`src/rtl/ram_pkg.sv`:
```
// ram_pkg: definitions shared by the DRAM controller and its timer.
//   ramState_t    - controller state (7 states, 3-bit encoding)
//   TIMER_W       - width of the shared precharge/RAS-low timer
//   TRP_DEF       - default precharge length in cycles (nRAS high)
//   TRAS_REF_DEF  - default nRAS-low length during refresh, in cycles
//   timerLoadVal  - converts a cycle count into the value loaded into the
//                   timer (the state is left on the edge after the timer
//                   reads zero, so n cycles load n-1)
package ram_pkg;

  localparam int TIMER_W      = 3;
  localparam int TRP_DEF      = 2;
  localparam int TRAS_REF_DEF = 3;

  typedef enum logic [2:0] {
    IDLE    = 3'd0,
    ACC_RAS = 3'd1,
    ACC_CAS = 3'd2,
    HOLD    = 3'd3,
    REF_CAS = 3'd4,
    REF_RAS = 3'd5,
    PRE     = 3'd6
  } ramState_t;

  function automatic logic [TIMER_W-1:0] timerLoadVal(input int cycles);
    return TIMER_W'(cycles - 1);
  endfunction

endpackage

```
`src/rtl/ram_timer.sv`:
```
// ram_timer: loadable down counter with a zero flag. Shared by the refresh
// RAS-low phase and the precharge phase of ram_ctl.
// Ports:
//   FCLK    - system clock, rising edge
//   nRST    - synchronous active-low reset, clears the count
//   load    - load loadVal this edge (takes priority over dec)
//   loadVal - value to load
//   dec     - count down by one this edge; holds at zero, never wraps
//   zero    - count is zero
module ram_timer
  import ram_pkg::*;
(
  input  logic               FCLK,
  input  logic               nRST,
  input  logic               load,
  input  logic [TIMER_W-1:0] loadVal,
  input  logic               dec,
  output logic               zero
);

  logic [TIMER_W-1:0] count;

  always_ff @(posedge FCLK) begin
    if (!nRST) begin
      count <= '0;
    end else if (load) begin
      count <= loadVal;
    end else if (dec && (count != '0)) begin
      count <= count - TIMER_W'(1);
    end
  end

  assign zero = (count == '0);

endmodule

```
`src/rtl/ram_ctl.sv`:
```
// ram_ctl: DRAM controller serving 68HC000 bus cycles for the FSB block and
// arbitrating CAS-before-RAS refresh against CPU accesses.
// Ports:
//   FCLK        - system clock, all state changes on the rising edge
//   nRST        - synchronous active-low reset
//   ASActive    - AS currently asserted (from FSB)
//   ASInactive  - AS negated and settled (from FSB)
//   RAMCS       - address decodes to DRAM
//   nUDS, nLDS  - CPU upper/lower data strobes
//   nWE         - CPU R/W (0 = write)
//   RefReq      - refresh owed this period (from FSB)
//   RefUrgent   - refresh overdue, preempts a pending CPU access
//   RefAck      - one-cycle pulse when a refresh has been performed
//   RAMReady    - DRAM data valid / write accepted (to FSB Ready)
//   nRAS        - DRAM row strobe
//   nUCAS       - DRAM column strobe, upper byte
//   nLCAS       - DRAM column strobe, lower byte
//   nRAMWE      - DRAM write enable
//   RASEL       - address mux select: 0 = row, 1 = column
//   dbgState    - current controller state
//
// Handshake: a CPU cycle is requested by ASActive & RAMCS seen in IDLE.
// RAMReady rises once the column strobes are driven and stays high until
// the CPU negates AS (ASInactive); the controller then precharges for TRP
// cycles before it accepts the next request or a refresh. A refresh request
// (RefReq/RefUrgent) is acknowledged by a single RefAck pulse.
module ram_ctl
  import ram_pkg::*;
#(
  parameter int TRP      = TRP_DEF,
  parameter int TRAS_REF = TRAS_REF_DEF
) (
  input  logic      FCLK,
  input  logic      nRST,
  input  logic      ASActive,
  input  logic      ASInactive,
  input  logic      RAMCS,
  input  logic      nUDS,
  input  logic      nLDS,
  input  logic      nWE,
  input  logic      RefReq,
  input  logic      RefUrgent,
  output logic      RefAck,
  output logic      RAMReady,
  output logic      nRAS,
  output logic      nUCAS,
  output logic      nLCAS,
  output logic      nRAMWE,
  output logic      RASEL,
  output ramState_t dbgState
);

  localparam logic [TIMER_W-1:0] TRP_LOAD  = timerLoadVal(TRP);
  localparam logic [TIMER_W-1:0] TRAS_LOAD = timerLoadVal(TRAS_REF);

  ramState_t          state;
  logic               tmrLoad;
  logic [TIMER_W-1:0] tmrVal;
  logic               tmrDec;
  logic               tmrZero;
  logic               dsAny;

  assign dsAny    = ~nUDS | ~nLDS;
  assign dbgState = state;

  // Timer control mirrors the transitions below: TRAS_REF is loaded as the
  // refresh enters REF_RAS, TRP whenever a state is about to enter PRE.
  always_comb begin
    tmrLoad = 1'b0;
    tmrVal  = '0;
    tmrDec  = 1'b0;
    unique case (state)
      REF_CAS: begin
        tmrLoad = 1'b1;
        tmrVal  = TRAS_LOAD;
      end
      REF_RAS: begin
        if (tmrZero) begin
          tmrLoad = 1'b1;
          tmrVal  = TRP_LOAD;
        end else begin
          tmrDec = 1'b1;
        end
      end
      ACC_RAS: begin
        if (!dsAny && ASInactive) begin
          tmrLoad = 1'b1;
          tmrVal  = TRP_LOAD;
        end
      end
      HOLD: begin
        if (ASInactive) begin
          tmrLoad = 1'b1;
          tmrVal  = TRP_LOAD;
        end
      end
      PRE: begin
        tmrDec = 1'b1;
      end
      default: begin
        tmrLoad = 1'b0;
      end
    endcase
  end

  ram_timer uTimer (
    .FCLK    (FCLK),
    .nRST    (nRST),
    .load    (tmrLoad),
    .loadVal (tmrVal),
    .dec     (tmrDec),
    .zero    (tmrZero)
  );

  always_ff @(posedge FCLK) begin
    if (!nRST) begin
      state    <= IDLE;
      nRAS     <= 1'b1;
      nUCAS    <= 1'b1;
      nLCAS    <= 1'b1;
      nRAMWE   <= 1'b1;
      RASEL    <= 1'b0;
      RAMReady <= 1'b0;
      RefAck   <= 1'b0;
    end else begin
      RefAck <= 1'b0;
      unique case (state)
        IDLE: begin
          // An overdue refresh beats a CPU cycle; an owed one only runs
          // while the bus is quiet.
          if (RefUrgent) begin
            state <= REF_CAS;
            nUCAS <= 1'b0;
            nLCAS <= 1'b0;
          end else if (ASActive && RAMCS) begin
            state  <= ACC_RAS;
            nRAS   <= 1'b0;
            nRAMWE <= nWE;
          end else if (RefReq && !ASActive) begin
            state <= REF_CAS;
            nUCAS <= 1'b0;
            nLCAS <= 1'b0;
          end
        end

        ACC_RAS: begin
          // Row has been latched by now, so switch the mux to the column.
          RASEL  <= 1'b1;
          nRAMWE <= nWE;
          if (dsAny) begin
            state    <= ACC_CAS;
            nUCAS    <= nUDS;
            nLCAS    <= nLDS;
            RAMReady <= RAMCS;
          end else if (ASInactive) begin
            // Aborted cycle: no data strobe ever arrived.
            state    <= PRE;
            nRAS     <= 1'b1;
            nRAMWE   <= 1'b1;
            RASEL    <= 1'b0;
          end
        end

        ACC_CAS: begin
          state <= HOLD;
        end

        HOLD: begin
          if (ASInactive) begin
            state    <= PRE;
            nRAS     <= 1'b1;
            nUCAS    <= 1'b1;
            nLCAS    <= 1'b1;
            nRAMWE   <= 1'b1;
            RASEL    <= 1'b0;
            RAMReady <= 1'b0;
          end
        end

        REF_CAS: begin
          // CAS already low for one cycle; RAS now falls (CAS-before-RAS).
          state  <= REF_RAS;
          nRAS   <= 1'b0;
          RefAck <= 1'b1;
        end

        REF_RAS: begin
          if (tmrZero) begin
            state <= PRE;
            nRAS  <= 1'b1;
            nUCAS <= 1'b1;
            nLCAS <= 1'b1;
          end
        end

        PRE: begin
          if (tmrZero) begin
            state <= IDLE;
          end
        end

        default: begin
          state <= IDLE;
        end
      endcase
    end
  end

endmodule

```
`config.mk`:
```
export PLATFORM = asap7
export DESIGN_NAME = ram_ctl
export DESIGN_NICKNAME = d
export VERILOG_FILES = /design/src/rtl/ram_pkg.sv /design/src/rtl/ram_timer.sv /design/src/rtl/ram_ctl.sv
export SDC_FILE = /design/constraint.sdc
export NUM_CORES = 1
export LEC_CHECK = 0
export ABC_CLOCK_PERIOD_IN_PS = 170
export BUFFER_PORTS_ARGS = -buffer_cell BUFx2_ASAP7_75t_R
export CELL_PAD_IN_SITES_DETAIL_PLACEMENT = 1
export CELL_PAD_IN_SITES_GLOBAL_PLACEMENT = 1
export CORE_MARGIN = 1.5
export CORE_UTILIZATION = 35
export CORNER = BC
export CTS_BUF_LIST = BUFx8_ASAP7_75t_R
export CTS_CLUSTER_SIZE = 8
export DETAILED_ROUTE_END_ITERATION = 16
export PLACE_DENSITY = 0.76
export SKIP_LAST_GASP = 1
export SLEW_MARGIN = 20
export SYNTH_ARGS = -nofsm -noshare
export SYNTH_HDL_FRONTEND = slang
export SYNTH_SLANG_ARGS = --single-unit
```
`constraint.sdc`:
```
# times in ps, capacitances in fF
create_clock -name FCLK -period 170 [get_ports FCLK]
set_input_delay 0 -clock FCLK [delete_from_list [all_inputs] [get_ports FCLK]]
set_output_delay 0 -clock FCLK [all_outputs]
set_load 1 [all_outputs]
```
* Word-level counts from Yosys, hierarchy flattened
Index checks and enable logic that the tools add are counted.
** Cells by class
- Equal/unequal tests :: 16
- Reductions and logical operators :: 20
- Add/sub/neg operators :: 1
- Bitwise operators :: 3
- Muxes and demuxes :: 46
** Operator list (number)
- 1-bit two-way mux :: 27
- 3-bit two-way mux :: 9
- 3-bit one-hot mux with 7 select lines :: 1
- 2-bit inequality test, second input constant :: 7
- 1-bit one-hot mux with 4 select lines :: 3
- 3-bit == test, second input constant :: 3
- 2-bit one-hot mux with 4 select lines :: 1
- 3-bit by 2-bit == test with 1-bit output, second input constant :: 2
- 3-bit logical NOT :: 2
- 3-bit inequality test, second input constant :: 2
- 1-bit one-hot mux with 2 select lines :: 3
- 3-bit AND reduction :: 2
- 6-bit AND reduction :: 1
- 3-bit nonzero test :: 2
- 1-bit one-hot mux with 5 select lines :: 1
- 5-bit AND reduction :: 1
- 5-bit nonzero test :: 1
- 1-bit logical AND :: 4
- 4-bit inequality test, second input constant :: 1
- 4-bit AND reduction :: 1
- 2-bit nonzero test :: 2
- 4-bit nonzero test :: 1
- 3-bit by 1-bit == test with 1-bit output, second input constant :: 1
- 1-bit one-hot mux with 3 select lines :: 1
- other kinds (5) :: 7
** Word-level totals
- Register bits :: 13
- Logic and storage cells :: 95
- Output and inout bits :: 10
- Input port bits :: 10

* Depth between registers and ports, before layout
Gate-level depths: netlist (run 1).
- Word-level depth :: 7
- Gate-level depth with buffers :: 7
- Depth with buffers taken out :: 5

* Hierarchy
From an unflattened synthesis (run 1), not the netlist that was laid out.
** Unflattened totals
- Cells, all modules :: 121
- Area total of the unflattened synthesis :: 13.676 um^2
** By module, submodules not included
- ram_ctl :: area an instance 11.329 um^2, cells each 102, seq. area each 2.916 um^2, instances 1
- ram_timer :: area an instance 2.347 um^2, cells each 19, seq. area each 0.875 um^2, instances 1

* Worst setup path before layout (run 1)
Ideal clock, no wire load.
- Kind :: register to register
- Start point :: register state[1] (netlist: dbgState[1])
- End point :: register uTimer.count[1]
- Arrival :: 156.1 ps
- Cell stages (with the launch flop) :: 7
- Slack :: -1.2 ps
- Period minus slack after synthesis :: 171.2 ps
- Required time :: 154.9 ps
- Path buffers :: 1
- Library setup time :: 15.1 ps
- Path through :: DFFHQNx1 -> BUFx12f -> XNOR2x1 -> OR4x2 -> XNOR2x1 -> AOI211x1 -> OA21x2
** On the way
- Longest elaborated chain between the ends :: 4
- Elaborated cells between the ends (all ways) :: 11
- Classes of those cells :: eq/ne (5); mux (4); reduce/logical (2)
** Ends and longest elaborated chain
- start, declared :: line ram_ctl.sv:56 : ramState_t state;
- start signal, assigned :: line ram_ctl.sv:117 : state <= IDLE;
- start signal, assigned :: line ram_ctl.sv:132 : state <= REF_CAS;
- start signal, assigned :: line ram_ctl.sv:136 : state <= ACC_RAS;
- 3-bit == test :: line ram_ctl.sv:72 : unique case (state)
- 1-bit one-hot mux with 2 select lines :: line ram_ctl.sv:72
- 1-bit logical AND :: line ram_timer.sv:28 : end else if (dec && (count != '0)) begin
- 2-bit nonzero test (no line)
- end signal, assigned :: line ram_timer.sv:27 : count <= loadVal;
- end signal, assigned :: line ram_timer.sv:29 : count <= count - TIMER_W'(1);
- end, declared :: line ram_timer.sv:21 : logic [TIMER_W-1:0] count;
Several ways; a longest one is shown, not always the timed one.
A chain may end at the register's enable or synchronous reset.

* Worst setup path after layout (run 1)
- Start point :: register state[0] (netlist: dbgState[0])
- End point :: register uTimer.count[1]
Same word-level chain as after synthesis.

==> run summary, run 1 <==
The analysis attributes to cell leakage a power of 11.66 nW. The clock passes through at most 2 buffers. The overall overflow remaining after global route is 0. For this run, design rule violations remaining after detail routing come to 0. The most critical setup path has its startpoint at dbgState[0]. The clock transition at the registers of the reported paths came out at 10 ps. Once placement completed, the tool counted placed cells totaling 184. In this run the critical register-to-register path is launched from dbgState[0]. Setup repair after global routing could not meet its margin everywhere. The overall track demand over capacity in global routing is 4.930%. The startpoint identified for the worst hold timing path is nRST. The path class of the tightest hold or removal check is in -> reg.

Before antenna repair, the detailed router went through 3 iterations. The sum of buffers and inverters on the critical path is 0. The count of buffers from port buffering is 19.

Yosys instantiated no cell more often than AO21x1. On the critical path the largest part of the delay comes from flip-flops. Of the cells placed in the final design, the portion with a size suffix greater than 1 is 47.97%. On the critical path, the stage with the largest delay is an instance of DFFHQNx2. The required time at the endpoint of the critical path came out at 195 ps.

At the worst endpoint, the arrival time is 194 ps. The minimum clock period is 168.8 ps. The highest clock rate came out at 5926 MHz. The width of the chip came out at 9.257 um.

In this run the cell area measured after placement is 16.65 sq um. The flow ran to the end, and the final reports show no timing, DRC or antenna violations. The number of setup violations in the final report came out at 0. The reported max-cap violation count came out at 0. Along the worst path, the maximum fanout reaches 6. For this run, the register share of the synthesized area comes to 27.66%. The area share of the leading cell type in the synthesized netlist is 27.66%. The startpoint kind of the worst setup timing path is a register. For this run, the number of Yosys warnings is 1. From synthesis to final layout, the design area changed by 29.15%.

For the final routed database, the setup TNS stands at 0 ps. The global placer's final weighted congestion is 0.4764. The number of storage elements in the synthesis netlist came out at 13. The number of distinct library cell variants in the gate-level netlist after synthesis came out at 32. The largest area contributor in the netlist is DFFHQNx1.

Synthesis produced 116 cells. The synthesized netlist net count is 126. The most frequent cell on the critical path is XNOR2x1.

The die area is 85.69 sq um. The netlist area before placement is 13.71 sq um. Cells fill 47.98% of the core in the end. The number of diodes came out at 0. After detailed routing, the total wire length is 331 um.

The primary flip-flop cell chosen by synthesis mapping is DFFHQNx1. Averaged over all synthesized cells, the footprint is 0.1181 sq um. The TritonCTS buffer count came out at 3. The signal on the critical path passes through XNOR2x1, OR4x2, XNOR2x1, AOI211x1, OA21x2. The ratio of routed vias to standard cells came out at 6.089. The peak per-stage delay on the critical path is 53 ps. By area the synthesized netlist is led by DFFHQNx1, AO21x1, OA21x2, OR3x1, AND3x1.

By count the netlist is led by AO21x1, DFFHQNx1, INVx1. The per-cell routed wire length came out at 1.724 um. The total power density per cell area came out at 56,560 nW/um^2.

The final clock skew is 1.389 ps. Once the floorplan was initialized, standard cells occupied 37.15% of the core. The first-iteration detailed-routing DRC count came out at 20. The estimated wirelength of the detail-placed design came out at 266.6 um. The insertion delay of the later-clocked pin in the worst-skew pair came out at 33 ps. The final-report hold violation count is 0. The headroom to the max-slew limit is 90.29%. The via count of the first global-routing pass was 1,154.

The total number of clock tree sinks is 13. The final cell count without fillers is 192. By startpoint and endpoint, the worst setup path is classified as reg -> reg. The via total after detailed routing is 1,169.

The ratio of final minimum period to clock period is 99.27%. The count of nets left with antenna violations once routing finished came out at 0. Entering global routing, the biggest net connects 10 pins. The die outline height is 9.257 um.

The endpoint kind of the worst setup timing path is a register. The proportion of synthesized flip-flops having asynchronous set or reset came out at 0%. The number of cell rows came out at 22.

The CTS H-tree depth is 1. The wire length of the first global-routing pass came out at 551 um. Pin placement for this block handled 20 I/O pins. The overall power consumption came out at 1.001 mW. The total area inside the core boundary comes to 36.89 sq um. The clock root buffer master is BUFx8.

At the pin with the least slew margin, the transition time is 31.07 ps. The number of pins with negative max-slew slack in the final report came out at 0. The final-stage net count came out at 159. The maximum vdd ir drop came out at 11,400 uV. The post-layout instance area is 17.70 sq um.

The TritonCTS clock tree is built.
-- worst paths after layout --
kind                     endpoint  slack (ps)  depth (start not counted)
hold reg to reg   uTimer.count[2]          46                          2
hold / removal    uTimer.count[1]           2                          3
setup / recovery  uTimer.count[1]           1                          5
setup reg to reg  uTimer.count[1]           1                          5
-- sequential cells by signal, indices dropped and copies added (netlist names) --
register	count
nUCAS	1
uTimer.count	3
RAMReady	1
RASEL	1
nRAS	1
nRAMWE	1
RefAck	1
dbgState	3
nLCAS	1
-- timing repair --
action | CTS | global route
setup buffers | 0 | 1
pin swaps | 0 | 5
hold endpoints to repair | 7 | 0
gates resized for setup | 4 | 2
setup endpoints to repair | 4 | 3
hold buffers | 2 | 0
gates cloned | 0 | 1
-- report_power, final --
| part | switching (mW) | leakage [nW] | internal (mW) |
|---|---|---|---|
| clock | 0.0459 | 0.489 | 0.0817 |
| combinational | 0.291 | 9.03 | 0.337 |
| sequential | 0.0440 | 2.14 | 0.201 |
| total | 0.381 | 11.7 | 0.620 |
-- stage by stage --
stage / hold WS, ps / setup slack (ps)
final: 2.141 / 1.238
after global routing: 2.280 / -2.013
after CTS: 1.469 / 1.885
after detailed placement: 25.30 / -9.709
after global placement: 25.34 / -6.643
after floorplan: 20.62 / 0.7241
-- cells by family (layout without fill, tap and decap cells) --
| group | Yosys count | after routing | share of synthesized area [%] |
|---|---|---|---|
| xor+xnor | 2 | 2 | 2.553 |
| simple gates | 41 | 41 | 28.62 |
| flops | 13 | 13 | 27.66 |
| buf+inv | 23 | 55 | 12.23 |
| compound gates | 37 | 37 | 28.94 |
-- layout by cell type, fill, tap and decap left out, drive strengths merged, types with 2 or more instances in the layout --
cell type and instances:
BUF 39, INV 16, AO21 14, DFFHQN 13, OR3 10, AND3 10, OA21 9, NAND2 6
AND2 5, OA211 5, AOI21 5, OR4 3, XNOR2 2, AND4 2
-- metal layers --
| layer | global-route usage, % | wire [um] | up-vias |
|---|---|---|---|
| M7 | 0 | 0 | - |
| M5 | 1.944 | 11 | 0 |
| M2 | 10.45 | 130 | 635 |
| M6 | 0 | 0 | 0 |
| M1 | - | - | 465 |
| M4 | 1.923 | 27 | 9 |
| M3 | 9.683 | 161 | 60 |
-- worst min-delay path, cell delays in order --
cell	delay, ps
BUFx2	10
BUFx2	19
OA21x2	15
-- cell type report --
cell class	count	area, sq um
Fill cell	275	19.19
Multi-Input combinational cell	80	8.296
Sequential cell	13	3.835
Timing Repair Buffer	36	3.003
Tap cell	44	1.283
Inverter	15	0.6998
Clock buffer	3	0.5249
Clock inverter	1	0.05832
(Power assumes the default switching activity.)
==> run 2: changes to the inputs <==
ABC_AREA = 1   (was default)
PLACE_DENSITY = default   (was 0.76)
PLACE_DENSITY_LB_ADDON = 0.1   (was default)
==> run 2 against run 1 <==
  * Combinational power up 38%
  * Design area increased by 25%
  * Synthesized cell count grew 22%
  * Core utilization is 2.2 points higher
  * Critical endpoint is now nLCAS
  * Largest cell class unchanged
  * Largest power group unchanged
  * Highest routed layer unchanged
==> run summary, run 2 <==
The flow ran to the end, and the final reports show no timing, DRC or antenna violations. The via total after detailed routing came out at 1,251 (+7.0%). The CTS H-tree depth came out at 1 (unchanged). The synthesized netlist net count came out at 152 (+21%). The proportion of synthesized flip-flops having asynchronous set or reset came out at 0% (unchanged). The die area is 96.98 sq um (+13%). The post-layout instance area came out at 22.15 sq um (+25%). The number of cell rows came out at 24 (+9.1%). The post-synthesis area per instance came to 0.1156 sq um (-2.1%).

The first-iteration detailed-routing DRC count came out at 3 (-85%). The highest fanout seen on the critical path is 7 (+1). The number of pins with negative max-slew slack in the final report is 0 (unchanged).

The final-stage net count is 200 (+26%). The instance count after placement with tap cells included was 223 (+21%). The area growth from synthesis to layout is 34.90%.

The worst setup path is captured at a register. The global placer's final weighted congestion was 0.4800 (+0.76%). The insertion delay of the later-clocked pin in the worst-skew pair is 33 ps (about the same). In the layout the commonest cells are INVx1, BUFx2, NOR2x1.

The M2 layer wirelength in the final routing came out at 159 um (+22%). Leaving out fill and tap cells, the most frequent cell in the layout is INVx1. The number of setup violations in the final report was 0 (unchanged).

The highest clock rate was 6063 MHz (+2.3%). The slew of the pin with the lowest slew margin is 41.35 ps (+10.27 ps). The starting density of the core is 37.24% (+0.081 points).

The sequential-to-total area share from yosys stat came out at 23.09% (-4.6 points). The total length of routed M3 wires came out at 173 um (+7.5%). The number of diodes is 0 (unchanged). The area share of the leading cell type in the synthesized netlist is 23.09% (-4.6 points).

The headroom to the max-slew limit is 87.08% (-3.2 points). The number of distinct library cell variants in the gate-level netlist after synthesis is 27 (-16%). TritonCTS built the clock tree. The buffer levels on the longest clock path is 2 (unchanged). The total I/O pin count came out at 20 (unchanged).

The final clock skew came out at 0.8920 ps (-0.4972 ps). The per-cell routed wire length is 1.515 um (-12%). Ranked by total cell area, the synthesized netlist is headed by DFFHQNx1, NOR2x1, NAND2x1, NAND3x1, OAI21x1. The count of buffers from port buffering came out at 19 (unchanged). The number of remaining DRC errors came to 0 (unchanged). The overall power consumption was 1.217 mW (+22%). The number of standard cells after synthesis is 142 (+22%). STA classifies the critical path startpoint as a register.

The overall overflow remaining after global route is 0 (unchanged). The area after detailed placement came out at 20.50 sq um (+23%). The most frequently used cell type in the post-synthesis netlist is INVx1.

The post-route core utilization is 50.23% (+2.2 points). The width of the chip came out at 9.848 um (+6.4%). The ratio of routed vias to standard cells came out at 5.278 (-13%).

The required time at the endpoint of the critical path was 196 ps (about the same). The tightest min-delay check is of the in -> reg type. The cell sitting at the root of the clock tree is a BUFx8.

The largest area contributor in the netlist is DFFHQNx1. The die outline height came out at 9.848 um (+6.4%). The maximum vdd ir drop is 7748 uV (-32%).

The fraction of final layout cells with drive strength greater than 1 came out at 39.68% (-8.3 points). The overall track demand over capacity in global routing came out at 4.651% (-0.28 points). The critical path in this run is classified as reg -> reg. The ratio of final minimum period to clock period is 97.03% (-2.2 points).

The total wire length after detailed routing came out at 359 um (+8.5%). The worst setup timing slack at the placement stage is -0.4090 ps (+9.300 ps). The total power density per cell area is 54,950 nW/um^2 (-2.9%).

The wire length of the first global-routing pass was 582 um (+5.6%). The leakage component of the power is 15.13 nW (+30%). The routed wire length on M4 is 14 um (-48%). The largest net degree at the start of global routing is 9 (-1). The worst hold slack after final layout is 1.790 ps (-0.3503 ps). The number of storage elements in the synthesis netlist is 13 (unchanged). The remaining number of nets flagged by the antenna check after routing is 0 (unchanged).

The setup slack of the critical path after layout came to 5.057 ps (+3.820 ps). The clock transition at the registers of the reported paths is 10 ps (about the same). Sorting the synthesized cells by how often they occur yields INVx1, NOR2x1, NAND2x1.

The via count of the first global-routing pass is 1,262 (+9.4%). The minimum clock period came to 164.9 ps (-3.820 ps). The total number of clock tree sinks came out at 13 (unchanged). The reported max-cap violation count came out at 0 (unchanged). The total negative slack is 0 ps (unchanged). In the synthesized netlist the dominant register cell turns out to be DFFHQNx1. The final cell count without fillers is 237 (+23%). The critical path arrival came out at 190 ps (-4 ps). The length of the first detailed-routing pass in iterations is 2 (-1). The netlist area before placement is 16.42 sq um (+20%). The final-report hold violation count came to 0 (unchanged). Setup repair after global routing could not meet its margin everywhere. The highest metal layer carrying signal wires in the routed design is M5. The core area is 44.09 sq um (+20%). The TritonCTS buffer count is 3 (unchanged).

The count of yosys warnings during synthesis came out at 1 (unchanged). The estimated wirelength of the detail-placed design is 298.2 um (+12%).
run 2: cell families (layout without fill, tap and decap cells):
logic type,Yosys count,after routing,synth area share (%)
AOI/OAI and AO/OA,33,33,22.74
xor gates and xnor gates,2,2,1.954
adders and majority gates,1,1,0.7993
buffers and inverters,33,80,13.06
DFF,13,13,23.09
and+or+nand+nor,60,60,38.37
run 2: power by group:
part	switching (mW)	internal (mW)	leakage (nW)
Sequential	0.0242	0.200	2.02
Combinational	0.468	0.398	12.6
Clock	0.0455	0.0812	0.473
run 2: worst max-delay path: stages (launching register included):
cell,delay (ps)
DFFHQNx1,38
BUFx6f,18
INVx11,8
NAND3x1,19
NOR2x1,18
NOR2x1,17
BUFx6f,16
NAND3x1,8
NAND2x1,10
run 2: area by class of cell:
type | count | area (sq um)
inverter | 29 | 1.531
fill | 333 | 21.94
tap | 48 | 1.400
clock inverter | 1 | 0.04374
clock buffer | 3 | 0.5249
sequential | 13 | 3.791
multi-input combinational | 96 | 10.75
timing repair buffer | 47 | 4.112
run 2: worst paths after layout:
kind,start,end,slack (ps),depth (start not counted)
worst max-delay path,dbgState[0],nLCAS,5,8
worst min-delay path,nLDS,nLCAS,2,5
worst max register to register,dbgState[0],nLCAS,5,8
worst min register to register,nUCAS,nUCAS,46,3
run 2: repair_timing:
item                                   in CTS  in global routing
setup buffers                               0                  5
setup endpoints to repair                   0                  8
hold buffers                                5                  0
resized for setup                           0                  3
endpoints found under the hold margin       5                  0
run 2: metal layers:
layer | GRT usage [%] | vias up
M4 | 1.158 | 14
M6 | 0 | 0
M7 | 0 | -
M5 | 1.583 | 0
M1 | - | 536
M3 | 8.930 | 35
M2 | 10.81 | 666
